==> src/rtl/lm96570_serial_target.sv <==
// Serial-register target for the LM96570 three-wire programming port.
// Oversamples sCLK/sWR/sLE on clk, decodes read/write frames, and serves a 32-entry register file.
module lm96570_serial_target #(
    parameter int unsigned DATA_W      = 16,
    parameter int unsigned SYNC_STAGES = 2
) (
    input  logic              clk,
    input  logic              RESET,
    input  logic              sCLK,
    input  logic              sWR,
    input  logic              sLE,
    output logic              sRD,
    input  logic [4:0]        loc_addr,
    output logic [DATA_W-1:0] loc_data,
    output logic              wr_strobe,
    output logic [4:0]        wr_addr,
    output logic [DATA_W-1:0] wr_data,
    output logic              frame_err
);

    localparam int unsigned ADDR_W    = 5;
    localparam int unsigned NREG      = 32;
    localparam int unsigned HDR_LEN   = 6;
    localparam int unsigned FRAME_LEN = HDR_LEN + DATA_W;
    localparam int unsigned CNT_W     = 6;

    localparam logic [CNT_W-1:0] CNT_FRAME = CNT_W'(FRAME_LEN);
    localparam logic [CNT_W-1:0] CNT_MAX   = CNT_W'(FRAME_LEN + 1);
    localparam logic [CNT_W-1:0] CNT_HLAST = CNT_W'(HDR_LEN - 1);

    typedef enum logic [1:0] {IDLE, HDR, WDATA, RDATA} state_t;

    state_t state, state_nxt;

    logic [SYNC_STAGES-1:0] sclk_q, swr_q, sle_q;
    logic                   sclk_d, sle_d;
    logic                   sclk_s, swr_s, sle_s;
    logic                   le_fall, le_rise, ck_rise, ck_fall;

    logic [CNT_W-1:0]  bit_cnt;
    logic [4:0]        hdr_sr;
    logic [ADDR_W-1:0] addr_q;
    logic [ADDR_W-1:0] hdr_addr;
    logic [DATA_W-1:0] data_sr;
    logic [DATA_W-1:0] rd_sr;
    logic [DATA_W-1:0] regs [NREG];

    logic cnt_clr, cnt_inc, hdr_shift, hdr_done, data_shift, commit, err, rd_shift, rd_clr;

    // sLE idles high, so its synchronizer resets high to avoid a phantom frame edge.
    always_ff @(posedge clk or negedge RESET) begin
        if (!RESET) begin
            sclk_q <= '0;
            swr_q  <= '0;
            sle_q  <= '1;
            sclk_d <= 1'b0;
            sle_d  <= 1'b1;
        end else begin
            sclk_q <= {sclk_q[SYNC_STAGES-2:0], sCLK};
            swr_q  <= {swr_q[SYNC_STAGES-2:0], sWR};
            sle_q  <= {sle_q[SYNC_STAGES-2:0], sLE};
            sclk_d <= sclk_s;
            sle_d  <= sle_s;
        end
    end

    assign sclk_s   = sclk_q[SYNC_STAGES-1];
    assign swr_s    = swr_q[SYNC_STAGES-1];
    assign sle_s    = sle_q[SYNC_STAGES-1];
    assign le_fall  = sle_d & ~sle_s;
    assign le_rise  = ~sle_d & sle_s;
    assign ck_rise  = ~sclk_d & sclk_s & ~sle_s;
    assign ck_fall  = sclk_d & ~sclk_s & ~sle_s;
    assign hdr_addr = {hdr_sr[3:0], swr_s};

    always_ff @(posedge clk or negedge RESET) begin
        if (!RESET) state <= IDLE;
        else        state <= state_nxt;
    end

    // sLE rise takes priority over any sCLK edge seen in the same cycle.
    always_comb begin
        state_nxt  = state;
        cnt_clr    = 1'b0;
        cnt_inc    = 1'b0;
        hdr_shift  = 1'b0;
        hdr_done   = 1'b0;
        data_shift = 1'b0;
        commit     = 1'b0;
        err        = 1'b0;
        rd_shift   = 1'b0;
        rd_clr     = 1'b0;
        case (state)
            IDLE: begin
                if (le_fall) begin
                    state_nxt = HDR;
                    cnt_clr   = 1'b1;
                end
            end
            HDR: begin
                if (le_rise) begin
                    state_nxt = IDLE;
                    err       = 1'b1;
                end else if (ck_rise) begin
                    cnt_inc   = 1'b1;
                    hdr_shift = 1'b1;
                    if (bit_cnt == CNT_HLAST) begin
                        hdr_done  = 1'b1;
                        state_nxt = hdr_sr[4] ? RDATA : WDATA;
                    end
                end
            end
            WDATA: begin
                if (le_rise) begin
                    state_nxt = IDLE;
                    commit    = (bit_cnt == CNT_FRAME);
                    err       = (bit_cnt != CNT_FRAME);
                end else if (ck_rise) begin
                    cnt_inc    = 1'b1;
                    data_shift = 1'b1;
                end
            end
            RDATA: begin
                if (le_rise) begin
                    state_nxt = IDLE;
                    rd_clr    = 1'b1;
                    err       = (bit_cnt != CNT_FRAME);
                end else begin
                    cnt_inc  = ck_rise;
                    rd_shift = ck_fall;
                end
            end
            default: state_nxt = IDLE;
        endcase
    end

    // Frame datapath: bit counter, header/data shifters, read snapshot and sRD.
    always_ff @(posedge clk or negedge RESET) begin
        if (!RESET) begin
            bit_cnt   <= '0;
            hdr_sr    <= '0;
            addr_q    <= '0;
            data_sr   <= '0;
            rd_sr     <= '0;
            sRD       <= 1'b0;
            wr_strobe <= 1'b0;
            wr_addr   <= '0;
            wr_data   <= '0;
            frame_err <= 1'b0;
        end else begin
            if (cnt_clr)                          bit_cnt <= '0;
            else if (cnt_inc && bit_cnt != CNT_MAX) bit_cnt <= bit_cnt + CNT_W'(1);
            if (hdr_shift) hdr_sr <= {hdr_sr[3:0], swr_s};
            if (data_shift) data_sr <= {data_sr[DATA_W-2:0], swr_s};
            if (hdr_done) begin
                addr_q <= hdr_addr;
                rd_sr  <= regs[hdr_addr];
            end else if (rd_shift) begin
                rd_sr <= {rd_sr[DATA_W-2:0], 1'b0};
            end
            if (rd_clr)        sRD <= 1'b0;
            else if (rd_shift) sRD <= rd_sr[DATA_W-1];
            wr_strobe <= commit;
            frame_err <= err;
            if (commit) begin
                wr_addr <= addr_q;
                wr_data <= data_sr;
            end
        end
    end

    // Register file and registered local read port.
    always_ff @(posedge clk or negedge RESET) begin
        if (!RESET) begin
            for (int i = 0; i < int'(NREG); i++) regs[i] <= '0;
            loc_data <= '0;
        end else begin
            if (commit) regs[addr_q] <= data_sr;
            loc_data <= regs[loc_addr];
        end
    end

endmodule

==> config.mk <==
export PLATFORM = asap7
export DESIGN_NAME = lm96570_serial_target
export DESIGN_NICKNAME = d
export VERILOG_FILES = /design/src/rtl/lm96570_serial_target.sv
export SDC_FILE = /design/constraint.sdc
export NUM_CORES = 1
export LEC_CHECK = 0
export BUFFER_PORTS_ARGS = -buffer_cell BUFx2_ASAP7_75t_R
export CORE_UTILIZATION = 40
export CORNER = BC
export DETAILED_ROUTE_END_ITERATION = 10
export GPL_ROUTABILITY_DRIVEN = 0
export HOLD_SLACK_MARGIN = 10.0
export PLACE_DENSITY = 0.58
export SYNTH_ARGS = -nofsm -noshare
export SYNTH_HDL_FRONTEND = slang
export SYNTH_SLANG_ARGS = --single-unit
==> constraint.sdc <==
# times in ps, capacitances in fF
create_clock -name clk -period 650 [get_ports clk]
set_input_delay 162.5 -clock clk [delete_from_list [all_inputs] [get_ports clk]]
set_output_delay 162.5 -clock clk [all_outputs]
set_load 2 [all_outputs]
# Word level (Yosys, flattened, before mapping)
# Cells that the tools add are included.
totals:
  output_inout_bits: 40
  ff_bits: 610
classes:
  magnitude_cmp: 4
  reduce_logical: 9
  bitwise_logic: 13
  add_sub_neg: 1
  n_eq_ne: 11
  mux: 42
op_table:
  columns: ["op", "count"]
  rows:
  - ["$bwmux 512", 1]
  - ["$bmux 16 s5", 2]
  - ["$mux 16", 7]
  - ["$demux 16 s5", 1]
  - ["$mux 1", 21]
  - ["$ge 6x6->1 const B", 3]
  - ["$not 5->6", 3]
  - ["$mux 6", 2]
  - ["$ne 6x5->1 const B", 2]
  - ["$mux 2", 5]
  - ["$add 6x1->6 const B", 1]
  - ["$and 1x1->1", 6]
  - ["$eq 6x3->1 const B", 1]
  - ["$eq 6x5->1 const B", 1]
  - ["$lt 6x1->1 const B", 1]
  - ["$ne 3x3->1 const B", 2]
  - ["$pmux 2 s3", 1]
  - ["$reduce_bool 2->1", 3]
  - ["$eq 2x2->1 const B", 2]
  - ["$not 1->1", 4]
  - ["$pmux 1 s2", 2]
  - ["$reduce_and 4->1", 1]
  - ["$reduce_or 2->1", 2]
  - ["$eq 2x1->1 const B", 1]
  - ["4 further kinds", 5]

# Logic depth before layout (Yosys ltp)
# Gate-level depths: netlist of the first run.
depth:
  ltp_word: 9
  ltp_mapped: 10
  ltp_nobuf: 7

# Worst setup path before layout of the first run
# OpenSTA, ideal clock, no wires.
synth_timing:
  kind: "in2reg"
  from: "in loc_addr[1]"
  to: "reg loc_data[3]"
  setup_slack_ps: 292.7
  t_required_ps: 644.8
  setup_time_ps: 5.2
  arrival_ps: 352.1
  cell_stages: 10
  n_path_buf: 4
  path_cell_list: "BUFx2 > BUFx3 > BUFx3 > BUFx2 > NAND2x1 > OA211x2 > AO21x1 > OA211x2 > AO21x1 > OA21x2"
synth_via:
  elab_chain_len: 4
synth_lines:
  columns: ["element", "line_no", "text"]
  rows:
  - ["from (decl)", "13", "input logic [4:0] loc_addr,"]
  - ["$not 5->6 (not written as such)", "179", "loc_data <= regs[loc_addr];"]
  - ["$bmux 16 s5", "179", null]
  - ["$mux 16 (not written as such) (2 in series)", "179", null]
  - ["to (signal assigned)", "179", null]
  - ["to (decl)", "14", "output logic [DATA_W-1:0] loc_data,"]
# No other way between the ends. The select of a mux whose other input is x is not followed.
# A chain may end at the register's enable or synchronous reset.

# Worst setup path after layout of the first run
layout_timing:
  from: "in loc_addr[1]"
  to: "reg loc_data[9]"
# The elaborated chain is that of the path after synthesis.

==> results of run 1 <==
-- flip-flops by register name, indices dropped and copies added (netlist names), 2 cells and up --
register	count
addr_q	5
bit_cnt	6
data_sr	16
hdr_sr	5
loc_data	16
rd_sr	16
regs	512
sclk_q	2
sle_q	2
state	2
swr_q	2
wr_addr	5
wr_data	16
-- power by group through the flow --
stage / Combinational (W) / Clock [W] / Sequential [W]
global route: 0.000697 / 0.00127 / 0.000812
global placement: 0.000661 / 0 / 0.000833
floorplan: 0.000498 / 0 / 0.000823
finish: 0.000680 / 0.00122 / 0.000812
CTS: 0.000662 / 0.00123 / 0.000813
detailed placement: 0.000660 / 0 / 0.000833
-- per-layer routing --
layer	GRT usage, %	up-vias	wire length [µm]
M1	-	13857	-
M2	31.5	24095	6200
M3	24.1	3115	7590
M4	3.61	176	2060
M5	1.64	4	295
M6	0	0	7
M7	0	-	0
-- logic make-up (layout without fill, tap and decap cells) --
logic type	count (synthesis)	in the layout	share of synthesized area, %
xor gates and xnor gates	2	2	0.0590
DFF	610	610	42.5
AOI/OAI and AO/OA	1306	1306	27.0
and+or+nand+nor	1358	1358	22.1
buffers and inverters	771	580	8.39
other	1	610	0.00804
-- worst max-delay path: stages --
cell and delay [ps]:
BUFx8_ASAP7_75t_R 24, BUFx6f_ASAP7_75t_R 48, OA211x2_ASAP7_75t_R 50, OR3x1_ASAP7_75t_R 21
OA211x2_ASAP7_75t_R 29, AO21x1_ASAP7_75t_R 21, OA21x2_ASAP7_75t_R 18
-- layout by cell type (no fill, tap or decap), drive strengths merged, types with 147 or more instances in the layout --
master,n
AO21,147
INV,401
DFFASRHQN,610
AND2,258
TIEHI,610
OA211,491
BUF,179
OA21,282
NAND2,712
AOI21,319
-- stage by stage --
stage               instance area, µm²  util, %
floorplan                          571        -
global placement                   563     41.6
detailed placement                 563     41.6
CTS                                579     42.8
global route                       580     42.9
finish                             580     42.9
-- worst max-delay path by stage --
stage | slack (ps) | to | start | cells past startpoint
after CTS | 256 | regs[119] | addr_q[0] | 4
after detailed placement | 213 | loc_data[10] | loc_addr[0] | 8
after global routing | 238 | regs[119] | addr_q[0] | 4
after global placement | 209 | loc_data[9] | loc_addr[1] | 7
after floorplan | 293 | loc_data[3] | loc_addr[1] | 10
final | 233 | loc_data[9] | loc_addr[1] | 7
-- layout make-up --
type                    instances  area, µm²  area share [%]
tie cells                     610       26.7            4.60
flip-flops and latches        610        231            39.9
well taps                     341       9.94            1.71
inverters                     395       17.3            2.99
clock inverters                 6      0.569          0.0981
multi-input cells            2666        267            46.1
repair buffers                117       11.3            1.95
clock buffers                  62       15.7            2.71
==> flow_summary.html, run 1 <==
<table>
<tr><th>Metric</th><th>Value</th></tr>
<tr><th colspan="2">Status</th></tr>
<tr><td>Status</td><td>finished with violations</td></tr>
<tr><td>Violations in the final reports</td><td>slew limit</td></tr>
<tr><th colspan="2">Logic synthesis</th></tr>
<tr><td>Yosys top cell area share</td><td>42.5%</td></tr>
<tr><td>Synth unique cells</td><td>30</td></tr>
<tr><td>Yosys reg bits</td><td>610</td></tr>
<tr><td>Leading post-synthesis cells by instance count</td><td>NAND2x1_ASAP7_75t_R, DFFASRHQNx1_ASAP7_75t_R, OA211x2_ASAP7_75t_R</td></tr>
<tr><td>Post-synth ARST share</td><td>100%</td></tr>
<tr><td>Synth area leaders</td><td>DFFASRHQNx1_ASAP7_75t_R, NAND2x1_ASAP7_75t_R, OA211x2_ASAP7_75t_R, AOI21x1_ASAP7_75t_R, OA21x2_ASAP7_75t_R</td></tr>
<tr><td>Cells after synthesis</td><td>4048</td></tr>
<tr><td>Post-synth top flop</td><td>DFFASRHQNx1_ASAP7_75t_R</td></tr>
<tr><td>Cell with the most instances after synthesis</td><td>NAND2x1_ASAP7_75t_R</td></tr>
<tr><td>Biggest area consumer among synthesized cells</td><td>DFFASRHQNx1_ASAP7_75t_R</td></tr>
<tr><td>Sequential-to-total area share from yosys stat</td><td>42.5%</td></tr>
<tr><td>Avg Inst Size Synth</td><td>0.134 µm²</td></tr>
<tr><td>Netlist area before placement</td><td>544 µm²</td></tr>
<tr><td>Count of yosys warnings during synthesis</td><td>1</td></tr>
<tr><th colspan="2">Layout</th></tr>
<tr><td>Diode count</td><td>0</td></tr>
<tr><td>Ratio of cells with drive above 1 in the final layout</td><td>28.6%</td></tr>
<tr><td>Filler-free cell count of the finished design</td><td>4807</td></tr>
<tr><td>Layout overhead on the synthesized area</td><td>6.59%</td></tr>
<tr><td>Final net count</td><td>4447</td></tr>
<tr><td>Fillers</td><td>~7000</td></tr>
<tr><th colspan="2">Critical path</th></tr>
<tr><td>Reg-to-reg critical path startpoint</td><td>addr_q[0]</td></tr>
<tr><td>Depth of the worst register-to-register path</td><td>4</td></tr>
<tr><td>Worst-path fanout max</td><td>88</td></tr>
<tr><td>Required time of the critical path</td><td>a little over 700 ps</td></tr>
<tr><td>End of the worst register-to-register path</td><td>regs[119]</td></tr>
<tr><td>CP endpoint kind</td><td>register</td></tr>
<tr><td>Startpoint types</td><td>input pin</td></tr>
<tr><td>Minimum setup slack among reg-to-reg paths</td><td>236 ps</td></tr>
<tr><td>Crit path kind</td><td>in2reg</td></tr>
<tr><td>Critical Path AT</td><td>485 ps</td></tr>
<tr><th colspan="2">Clocking</th></tr>
<tr><td>Count of clock tree sinks</td><td>610</td></tr>
<tr><td>Clock transition at the registers of the reported paths</td><td>16 ps</td></tr>
<tr><td>Clock root cell</td><td>BUFx8_ASAP7_75t_R</td></tr>
<tr><td>Number of buffers added for setup after CTS</td><td>0</td></tr>
<tr><td>Total of hold buffers inserted after clock tree synthesis</td><td>0</td></tr>
<tr><td>Level count of the clock H-tree</td><td>2</td></tr>
<tr><td>Post-cts resize count</td><td>0</td></tr>
<tr><td>Number of clock buffers inserted by TritonCTS</td><td>37</td></tr>
<tr><td>Clk buf depth</td><td>3</td></tr>
<tr><td>CTS tree</td><td>done</td></tr>
<tr><td>Worst skew pair latency</td><td>81 ps</td></tr>
<tr><th colspan="2">Global route</th></tr>
<tr><td>Via count of the first global-routing pass</td><td>33577</td></tr>
<tr><td>Global-route usage over all layers</td><td>12.4%</td></tr>
<tr><td>Wire length of the first global-routing pass</td><td>22.7 mm</td></tr>
<tr><td>Total grt overflow</td><td>0</td></tr>
<tr><td>Largest net degree at the start of global routing</td><td>127</td></tr>
<tr><th colspan="2">STA</th></tr>
<tr><td>Slew at the pin closest to its max-slew limit</td><td>359 ps</td></tr>
<tr><td>Setup violators final</td><td>0</td></tr>
<tr><td>Setup slack after layout</td><td>233 ps</td></tr>
<tr><td>Hold WS</td><td>~30 ps</td></tr>
<tr><td>F_max</td><td>2400 MHz</td></tr>
<tr><td>Unrepaired setup endpoints after global routing</td><td>no</td></tr>
<tr><td>Final slew viol count</td><td>60</td></tr>
<tr><td>Share of the clock period used by the worst path after layout</td><td>64.2%</td></tr>
<tr><td>Setup_tns</td><td>0 ps</td></tr>
<tr><td>Minimum clock period</td><td>417 ps</td></tr>
<tr><td>Worst-case clock skew</td><td>11.3 ps</td></tr>
<tr><td>Count of endpoints failing hold in the final timing report</td><td>0</td></tr>
<tr><td>Normalized max-slew margin</td><td>-12.0%</td></tr>
<tr><th colspan="2">Power and ir drop</th></tr>
<tr><td>Reg power frac</td><td>30.0%</td></tr>
<tr><td>Fraction of power spent switching nets</td><td>35.7%</td></tr>
<tr><td>Clock network fraction of total power</td><td>45.0%</td></tr>
<tr><td>Net Switching</td><td>between 0.0009 and 0.001 W</td></tr>
<tr><td>Total internal power</td><td>about 0.0017 W</td></tr>
<tr><td>Total power draw</td><td>0.00271 W</td></tr>
<tr><td>Peak VDD IR</td><td>0.00292 V</td></tr>
<tr><td>Power per unit of standard cell area</td><td>approximately 4700 mW/mm²</td></tr>
<tr><td>P_leak</td><td>323 nW</td></tr>
<tr><td>Combinational fraction of design power</td><td>25.1%</td></tr>
<tr><th colspan="2">Hold path</th></tr>
<tr><td>Cell depth of the worst min-delay path</td><td>1</td></tr>
<tr><td>Worst Min Path Start</td><td>sle_q[0]</td></tr>
<tr><td>Worst hold endpoint</td><td>sle_q[1]</td></tr>
<tr><td>Hold WC Path Type</td><td>reg2reg</td></tr>
<tr><th colspan="2">Placed design</th></tr>
<tr><td>Placed Instances</td><td>4737</td></tr>
<tr><td>Number of input and output port buffers inserted</td><td>49</td></tr>
<tr><td>Placed wire-length estimate after detailed placement</td><td>between 9 and 10 mm</td></tr>
<tr><td>Worst setup slack after placement</td><td>213 ps</td></tr>
<tr><th colspan="2">Routing</th></tr>
<tr><td>Iteration-0 DRC count of the detailed router</td><td>1305</td></tr>
<tr><td>Residual DRC</td><td>0</td></tr>
<tr><td>Post-Route WL</td><td>16.1 mm</td></tr>
<tr><td>Post-detailed-route count of antenna-violating nets</td><td>0</td></tr>
<tr><td>Pre-antenna DRT Iters</td><td>6</td></tr>
<tr><td>Drt via density</td><td>8.58</td></tr>
<tr><td>Wirelength per Cell</td><td>3.36 µm</td></tr>
<tr><td>Total vias in the final route</td><td>41247</td></tr>
<tr><th colspan="2">Floorplanning</th></tr>
<tr><td>Die ar.</td><td>~0.0015 mm²</td></tr>
<tr><td>Die Height</td><td>38.9 µm</td></tr>
<tr><td>Std cell rows</td><td>136</td></tr>
<tr><td>Core ar.</td><td>~0.0014 mm²</td></tr>
<tr><td>Starting density of the core</td><td>40.2%</td></tr>
<tr><td>Die Wd</td><td>38.9 µm</td></tr>
<tr><td>I/O pin cnt</td><td>50</td></tr>
<tr><th colspan="2">Job</th></tr>
<tr><td>Max-cap violations</td><td>0</td></tr>
</table>
Note: power is estimated with default switching activity, not from simulation.
==> run 2: changes to the inputs <==
clock period = 400 ps   (was 650 ps; I/O delays follow)
==> run 2 against run 1 <==
Effect of this change: the run now ends clean; critical path type is now reg2reg; sequential power grew 61%; setup slack lost 190 ps; largest cell class unchanged; highest routed layer is now M5; die area unchanged; clock skew down 1.7 ps; worst hold slack worse by 11 ps.
==> flow_summary.html, run 2 (synthesized netlist as in run 1, its figures left out) <==
<table>
<tr><th>Metric</th><th>Value</th></tr>
<tr><th colspan="2">Status</th></tr>
<tr><td>Status</td><td>complete, no violations</td></tr>
<tr><th colspan="2">STA</th></tr>
<tr><td>Unrepaired setup endpoints after global routing</td><td>no</td></tr>
<tr><td>Setup_tns</td><td>0 ps</td></tr>
<tr><td>Count of endpoints failing hold in the final timing report</td><td>0</td></tr>
<tr><td>Minimum clock period</td><td>361 ps</td></tr>
<tr><td>Worst-case clock skew</td><td>9.60 ps</td></tr>
<tr><td>Share of the clock period used by the worst path after layout</td><td>90.2%</td></tr>
<tr><td>Setup violators final</td><td>0</td></tr>
<tr><td>F_max</td><td>2770 MHz</td></tr>
<tr><td>Final slew viol count</td><td>0</td></tr>
<tr><td>Normalized max-slew margin</td><td>slightly above 10%</td></tr>
<tr><td>Slew at the pin closest to its max-slew limit</td><td>287 ps</td></tr>
<tr><th colspan="2">Clocking</th></tr>
<tr><td>Number of buffers added for setup after CTS</td><td>0</td></tr>
<tr><td>Level count of the clock H-tree</td><td>2</td></tr>
<tr><td>Total of hold buffers inserted after clock tree synthesis</td><td>0</td></tr>
<tr><td>Number of clock buffers inserted by TritonCTS</td><td>36</td></tr>
<tr><td>Post-cts resize count</td><td>0</td></tr>
<tr><td>CTS tree</td><td>done</td></tr>
<tr><td>Clock transition at the registers of the reported paths</td><td>approximately 16 ps</td></tr>
<tr><td>Clk buf depth</td><td>3</td></tr>
<tr><td>Count of clock tree sinks</td><td>610</td></tr>
<tr><td>Clock root cell</td><td>BUFx8_ASAP7_75t_R</td></tr>
<tr><td>Worst skew pair latency</td><td>~78 ps</td></tr>
<tr><th colspan="2">Routing</th></tr>
<tr><td>Post-Route WL</td><td>about 16 mm</td></tr>
<tr><td>Iteration-0 DRC count of the detailed router</td><td>1197</td></tr>
<tr><td>Routed wl M3</td><td>7.70 mm</td></tr>
<tr><td>Total vias in the final route</td><td>41250</td></tr>
<tr><td>Post-detailed-route count of antenna-violating nets</td><td>0</td></tr>
<tr><td>Drt via density</td><td>8.48</td></tr>
<tr><td>Residual DRC</td><td>0</td></tr>
<tr><td>M4 wire length</td><td>2.02 mm</td></tr>
<tr><td>Pre-antenna DRT Iters</td><td>6</td></tr>
<tr><td>Routed length on M2</td><td>6.24 mm</td></tr>
<tr><td>Wirelength per Cell</td><td>3.32 µm</td></tr>
<tr><th colspan="2">Critical path</th></tr>
<tr><td>Minimum setup slack among reg-to-reg paths</td><td>39 ps</td></tr>
<tr><td>Required time of the critical path</td><td>459 ps</td></tr>
<tr><td>Depth of the worst register-to-register path</td><td>7</td></tr>
<tr><td>Startpoint types</td><td>register</td></tr>
<tr><td>Critical Path AT</td><td>420 ps</td></tr>
<tr><td>End of the worst register-to-register path</td><td>rd_sr[12]</td></tr>
<tr><td>CP endpoint kind</td><td>register</td></tr>
<tr><td>Launching instance or port of the critical path</td><td>swr_q[1]</td></tr>
<tr><td>Reg-to-reg critical path startpoint</td><td>swr_q[1]</td></tr>
<tr><td>Crit path kind</td><td>reg2reg</td></tr>
<tr><td>Last element of the critical path</td><td>rd_sr[12]</td></tr>
<tr><td>Worst-path fanout max</td><td>89</td></tr>
<tr><th colspan="2">Placed design</th></tr>
<tr><td>Cell Area, Placed</td><td>570 µm²</td></tr>
<tr><td>Number of input and output port buffers inserted</td><td>49</td></tr>
<tr><td>Placed Instances</td><td>between 4000 and 5000</td></tr>
<tr><td>Placed wire-length estimate after detailed placement</td><td>10.4 mm</td></tr>
<tr><th colspan="2">Layout</th></tr>
<tr><td>Share of the core filled with cells</td><td>roughly 43%</td></tr>
<tr><td>Layout overhead on the synthesized area</td><td>7.50%</td></tr>
<tr><td>Area of the multi-input gates</td><td>267 µm²</td></tr>
<tr><td>Final net count</td><td>around 4500</td></tr>
<tr><td>Largest register FFs</td><td>512</td></tr>
<tr><td>Most frequent cells in the layout</td><td>NAND2x1_ASAP7_75t_R, DFFASRHQNx1_ASAP7_75t_R, TIEHIx1_ASAP7_75t_R</td></tr>
<tr><td>Fillers</td><td>6987</td></tr>
<tr><td>Commonest non-fill, non-tap cell in the layout</td><td>NAND2x1_ASAP7_75t_R</td></tr>
<tr><td>Final design instance area without fill</td><td>585 µm²</td></tr>
<tr><td>Filler-free cell count of the finished design</td><td>4867</td></tr>
<tr><td>Ratio of cells with drive above 1 in the final layout</td><td>29.5%</td></tr>
<tr><td>Diode count</td><td>0</td></tr>
<tr><td>Area of all sequential standard cells</td><td>231 µm²</td></tr>
<tr><td>Most flop-heavy register</td><td>regs</td></tr>
<tr><th colspan="2">Floorplanning</th></tr>
<tr><td>I/O pin cnt</td><td>50</td></tr>
<tr><td>Starting density of the core</td><td>40.2%</td></tr>
<tr><td>Core ar.</td><td>between 0.001 and 0.0015 mm²</td></tr>
<tr><td>Die Wd</td><td>about 40 µm</td></tr>
<tr><td>Die ar.</td><td>0.00151 mm²</td></tr>
<tr><td>Die Height</td><td>38.9 µm</td></tr>
<tr><td>Std cell rows</td><td>around 140</td></tr>
<tr><th colspan="2">Global route</th></tr>
<tr><td>Wire length of the first global-routing pass</td><td>22.7 mm</td></tr>
<tr><td>Largest net degree at the start of global routing</td><td>90</td></tr>
<tr><td>Via count of the first global-routing pass</td><td>approximately 34000</td></tr>
<tr><td>Total grt overflow</td><td>0</td></tr>
<tr><td>Global-route usage over all layers</td><td>12.4%</td></tr>
<tr><th colspan="2">Power and ir drop</th></tr>
<tr><td>Power per unit of standard cell area</td><td>roughly 7300 mW/mm²</td></tr>
<tr><td>Peak VDD IR</td><td>0.00575 V</td></tr>
<tr><td>Total power draw</td><td>0.00428 W</td></tr>
<tr><td>P_leak</td><td>329 nW</td></tr>
<tr><th colspan="2">Hold path</th></tr>
<tr><td>Hold WC Path Type</td><td>in2reg</td></tr>
<tr><th colspan="2">Job</th></tr>
<tr><td>Max-cap violations</td><td>0</td></tr>
</table>
==> run 2: cell types whose count changed in the layout (fill, tap and decap cells not counted), moves of 3 or more <==
cell and change:
BUFx3_ASAP7_75t_R +41, BUFx16f_ASAP7_75t_R -4, INVx4_ASAP7_75t_R +3, BUFx12_ASAP7_75t_R -5, BUFx6f_ASAP7_75t_R +24
==> run 2: layout make-up <==
cell class | count | area share, %
multi-input combinational | 2666 | 45.7
sequential | 610 | 39.5
tie | 610 | 4.56
clock inverter | 12 | 0.197
inverter | 395 | 2.96
tap | 341 | 1.70
timing repair buffer | 180 | 3.03
clock buffer | 53 | 2.33
==> run 2: power breakdown <==
part	internal (W)	switching [W]	leakage, nW
Combinational	0.000439	0.000680	254
Sequential	0.00129	0.0000198	61.1
Clock	0.000968	0.000882	14.2
Total	0.00270	0.00158	329
==> run 2: stage by stage <==
| step | hold slack, ps | setup WS (ps) |
|---|---|---|
| global route | 12.3 | 51.7 |
| floorplan | 30.8 | 105 |
| CTS | 12.6 | 65.6 |
| finish | 19.4 | 39.1 |
| global placement | 30.9 | 59.4 |
| detailed placement | 31.2 | 61.0 |
==> run 2: metal layers <==
metal  share of wire [%]  vias up  GRT usage [%]
M7                     0        -              0
M4                    12      136           3.41
M5                   1.1        0           1.09
M2                    39    24041           31.7
M1                     -    13979              -
M3                    48     3094           24.5
M6                     0        0              0
==> run 2: how the worst min path moves through the flow <==
| stage | start | to | depth (start not counted) | slack (ps) |
|---|---|---|---|---|
| finish | sLE | sle_q[0] | 1 | 19 |
| detailed placement | swr_q[0] | swr_q[1] | 1 | 31 |
| floorplan | sclk_q[0] | sclk_q[1] | 1 | 31 |
| global placement | sclk_q[0] | sclk_q[1] | 1 | 31 |
| global route | sLE | sle_q[0] | 1 | 12 |
| CTS | sCLK | sclk_q[0] | 1 | 13 |
==> run 2: worst max-delay path, cell delays in order, from the launching register on <==
cell	delay [ps]
DFFASRHQNx1_ASAP7_75t_R	74
BUFx6f_ASAP7_75t_R	34
BUFx6f_ASAP7_75t_R	53
NAND2x1_ASAP7_75t_R	13
OA211x2_ASAP7_75t_R	21
OA33x2_ASAP7_75t_R	20
AND3x1_ASAP7_75t_R	29
OA31x2_ASAP7_75t_R	26
==> run 3: changes to the inputs <==
RECOVER_POWER = 25   (was default)
==> run 3 against run 2 <==
Effect of this change: critical path depth is the same; first-iteration DRC count grew 0.42%; sequential power is essentially flat; highest routed layer is now M6; count of clock-buffer cells in the layout is the same; utilization is essentially flat; largest cell class unchanged; setup slack gained 9.2 ps; critical path type unchanged; critical endpoint unchanged; register-to-register slack gained 9 ps; clock power is essentially flat; global-route usage is the same; worst hold slack gained 0.44 ps.
==> flow_summary.html, run 3 (synthesized netlist as in run 1, its figures left out) <==
<table>
<tr><th>Metric</th><th>Value</th></tr>
<tr><th colspan="2">Status</th></tr>
<tr><td>Status</td><td>complete, no violations</td></tr>
<tr><th colspan="2">Layout</th></tr>
<tr><td>Most flop-heavy register</td><td>regs</td></tr>
<tr><td>Ratio of cells with drive above 1 in the final layout</td><td>29.5%</td></tr>
<tr><td>Filler-free cell count of the finished design</td><td>4867</td></tr>
<tr><td>Layout overhead on the synthesized area</td><td>7.39%</td></tr>
<tr><td>Largest register FFs</td><td>512</td></tr>
<tr><td>Most frequent cells in the layout</td><td>NAND2x1_ASAP7_75t_R, DFFASRHQNx1_ASAP7_75t_R, TIEHIx1_ASAP7_75t_R</td></tr>
<tr><td>Share of the core filled with cells</td><td>43.2%</td></tr>
<tr><td>Area of the multi-input gates</td><td>267 µm²</td></tr>
<tr><td>Final net count</td><td>4509</td></tr>
<tr><td>Fillers</td><td>6996</td></tr>
<tr><td>Commonest non-fill, non-tap cell in the layout</td><td>NAND2x1_ASAP7_75t_R</td></tr>
<tr><td>Diode count</td><td>0</td></tr>
<tr><td>Area of all sequential standard cells</td><td>approximately 230 µm²</td></tr>
<tr><th colspan="2">Placed design</th></tr>
<tr><td>Number of input and output port buffers inserted</td><td>between 40 and 50</td></tr>
<tr><td>Placed Instances</td><td>4802</td></tr>
<tr><td>Placed wire-length estimate after detailed placement</td><td>10.4 mm</td></tr>
<tr><th colspan="2">Routing</th></tr>
<tr><td>Iteration-0 DRC count of the detailed router</td><td>1202</td></tr>
<tr><td>Post-detailed-route count of antenna-violating nets</td><td>0</td></tr>
<tr><td>Post-Route WL</td><td>16.1 mm</td></tr>
<tr><td>Total vias in the final route</td><td>41296</td></tr>
<tr><td>Wirelength per Cell</td><td>3.32 µm</td></tr>
<tr><td>Pre-antenna DRT Iters</td><td>5</td></tr>
<tr><td>Residual DRC</td><td>0</td></tr>
<tr><td>Drt via density</td><td>8.48</td></tr>
<tr><th colspan="2">STA</th></tr>
<tr><td>Final slew viol count</td><td>0</td></tr>
<tr><td>Minimum clock period</td><td>352 ps</td></tr>
<tr><td>Setup_tns</td><td>0 ps</td></tr>
<tr><td>Unrepaired setup endpoints after global routing</td><td>no</td></tr>
<tr><td>F_max</td><td>2840 MHz</td></tr>
<tr><td>Count of endpoints failing hold in the final timing report</td><td>0</td></tr>
<tr><td>Normalized max-slew margin</td><td>1.68%</td></tr>
<tr><td>Setup violators final</td><td>0</td></tr>
<tr><td>Share of the clock period used by the worst path after layout</td><td>between 80% and 90%</td></tr>
<tr><td>Worst-case clock skew</td><td>roughly 9.4 ps</td></tr>
<tr><td>Slew at the pin closest to its max-slew limit</td><td>315 ps</td></tr>
<tr><th colspan="2">Clocking</th></tr>
<tr><td>Number of clock buffers inserted by TritonCTS</td><td>36</td></tr>
<tr><td>Worst skew pair latency</td><td>78 ps</td></tr>
<tr><td>Clock transition at the registers of the reported paths</td><td>15 ps</td></tr>
<tr><td>Clk buf depth</td><td>3</td></tr>
<tr><td>Count of clock tree sinks</td><td>610</td></tr>
<tr><td>CTS tree</td><td>done</td></tr>
<tr><td>Level count of the clock H-tree</td><td>2</td></tr>
<tr><td>Post-cts resize count</td><td>0</td></tr>
<tr><td>Clock root cell</td><td>BUFx8_ASAP7_75t_R</td></tr>
<tr><td>Total of hold buffers inserted after clock tree synthesis</td><td>0</td></tr>
<tr><td>Number of buffers added for setup after CTS</td><td>0</td></tr>
<tr><th colspan="2">Floorplanning</th></tr>
<tr><td>Die Wd</td><td>38.9 µm</td></tr>
<tr><td>Die Height</td><td>~39 µm</td></tr>
<tr><td>Std cell rows</td><td>between 100 and 150</td></tr>
<tr><td>Die ar.</td><td>0.00151 mm²</td></tr>
<tr><td>Core ar.</td><td>0.00135 mm²</td></tr>
<tr><td>I/O pin cnt</td><td>50</td></tr>
<tr><td>Starting density of the core</td><td>between 40 and 50%</td></tr>
<tr><th colspan="2">Critical path</th></tr>
<tr><td>Startpoint types</td><td>register</td></tr>
<tr><td>Crit path kind</td><td>reg2reg</td></tr>
<tr><td>Required time of the critical path</td><td>459 ps</td></tr>
<tr><td>CP endpoint kind</td><td>register</td></tr>
<tr><td>Critical Path AT</td><td>411 ps</td></tr>
<tr><td>Worst-path fanout max</td><td>just under 90</td></tr>
<tr><th colspan="2">Global route</th></tr>
<tr><td>Total grt overflow</td><td>0</td></tr>
<tr><td>M3 global-route usage</td><td>24.5%</td></tr>
<tr><td>Largest net degree at the start of global routing</td><td>90</td></tr>
<tr><td>Top Usage Layer GRT</td><td>M2</td></tr>
<tr><td>M4 track utilization from global routing</td><td>3.41%</td></tr>
<tr><td>Wire length of the first global-routing pass</td><td>approximately 23 mm</td></tr>
<tr><td>Via count of the first global-routing pass</td><td>about 34000</td></tr>
<tr><td>Global-route usage over all layers</td><td>12.4%</td></tr>
<tr><td>Global routing usage on M2</td><td>31.7%</td></tr>
<tr><th colspan="2">Job</th></tr>
<tr><td>Max-cap violations</td><td>0</td></tr>
<tr><th colspan="2">Power and ir drop</th></tr>
<tr><td>Peak VDD IR</td><td>0.00572 V</td></tr>
<tr><td>Total power draw</td><td>roughly 0.0043 W</td></tr>
<tr><td>P_leak</td><td>329 nW</td></tr>
<tr><td>Power per unit of standard cell area</td><td>7310 mW/mm²</td></tr>
<tr><th colspan="2">Hold path</th></tr>
<tr><td>Hold WC Path Type</td><td>in2reg</td></tr>
</table>
## run 3: cell types whose count changed in the layout (fill, tap and decap cells not counted)
cell                change
BUFx6f_ASAP7_75t_R      -6
BUFx8_ASAP7_75t_R       -1
BUFx2_ASAP7_75t_R      +12
BUFx3_ASAP7_75t_R       -5
## run 3: worst paths after layout
path | endpoint | start | slack [ps] | depth (start not counted)
hold / removal | sle_q[0] | sLE | 20 | 1
setup reg to reg | rd_sr[12] | swr_q[1] | 48 | 7
hold reg to reg | sclk_q[1] | sclk_q[0] | 30 | 1
max in group asynchronous | regs[200] | RESET | 166 | 2
setup / recovery | rd_sr[12] | swr_q[1] | 48 | 7
min in group asynchronous | regs[262] | RESET | 48 | 1
## run 3: area by class of cell
class	count	area share, %
multi-input cells	2666	45.7
flip-flops and latches	610	39.6
tie cells	610	4.57
inverters	395	2.97
repair buffers	180	2.93
clock buffers	53	2.34
well taps	341	1.70
clock inverters	12	0.197
## run 3: routing by layer
layer  wire (µm)  share of wire (%)  vias to the layer above
M1             -                  -                    13979
M2          6160                 38                    24060
M3          7690                 48                     3112
M4          2110                 13                      141
M5           182                1.1                        4
M6             2              0.012                        0
M7             0                  0                        -
## run 3: worst max-delay path: stages, from the launching register on
cell and delay, ps:
DFFASRHQNx1_ASAP7_75t_R 74, BUFx6f_ASAP7_75t_R 36, BUFx6f_ASAP7_75t_R 50, NAND2x1_ASAP7_75t_R 13, OA211x2_ASAP7_75t_R 21, OA33x2_ASAP7_75t_R 20, AND3x1_ASAP7_75t_R 29, OA31x2_ASAP7_75t_R 27
## run 3: stage by stage
stage,cell area [µm²],hold WS [ps],worst slack (ps)
floorplan,571,30.8,105
global placement,570,30.9,59.4
detailed placement,570,31.2,61.0
CTS,585,12.6,65.6
global route,584,12.3,51.7
finish,584,19.9,48.2
## run 3: power by group
part | internal, W | total [W] | switching [W]
Combinational | 0.000436 | 0.00111 | 0.000676
Clock | 0.000967 | 0.00185 | 0.000881
Sequential | 0.00129 | 0.00131 | 0.0000195
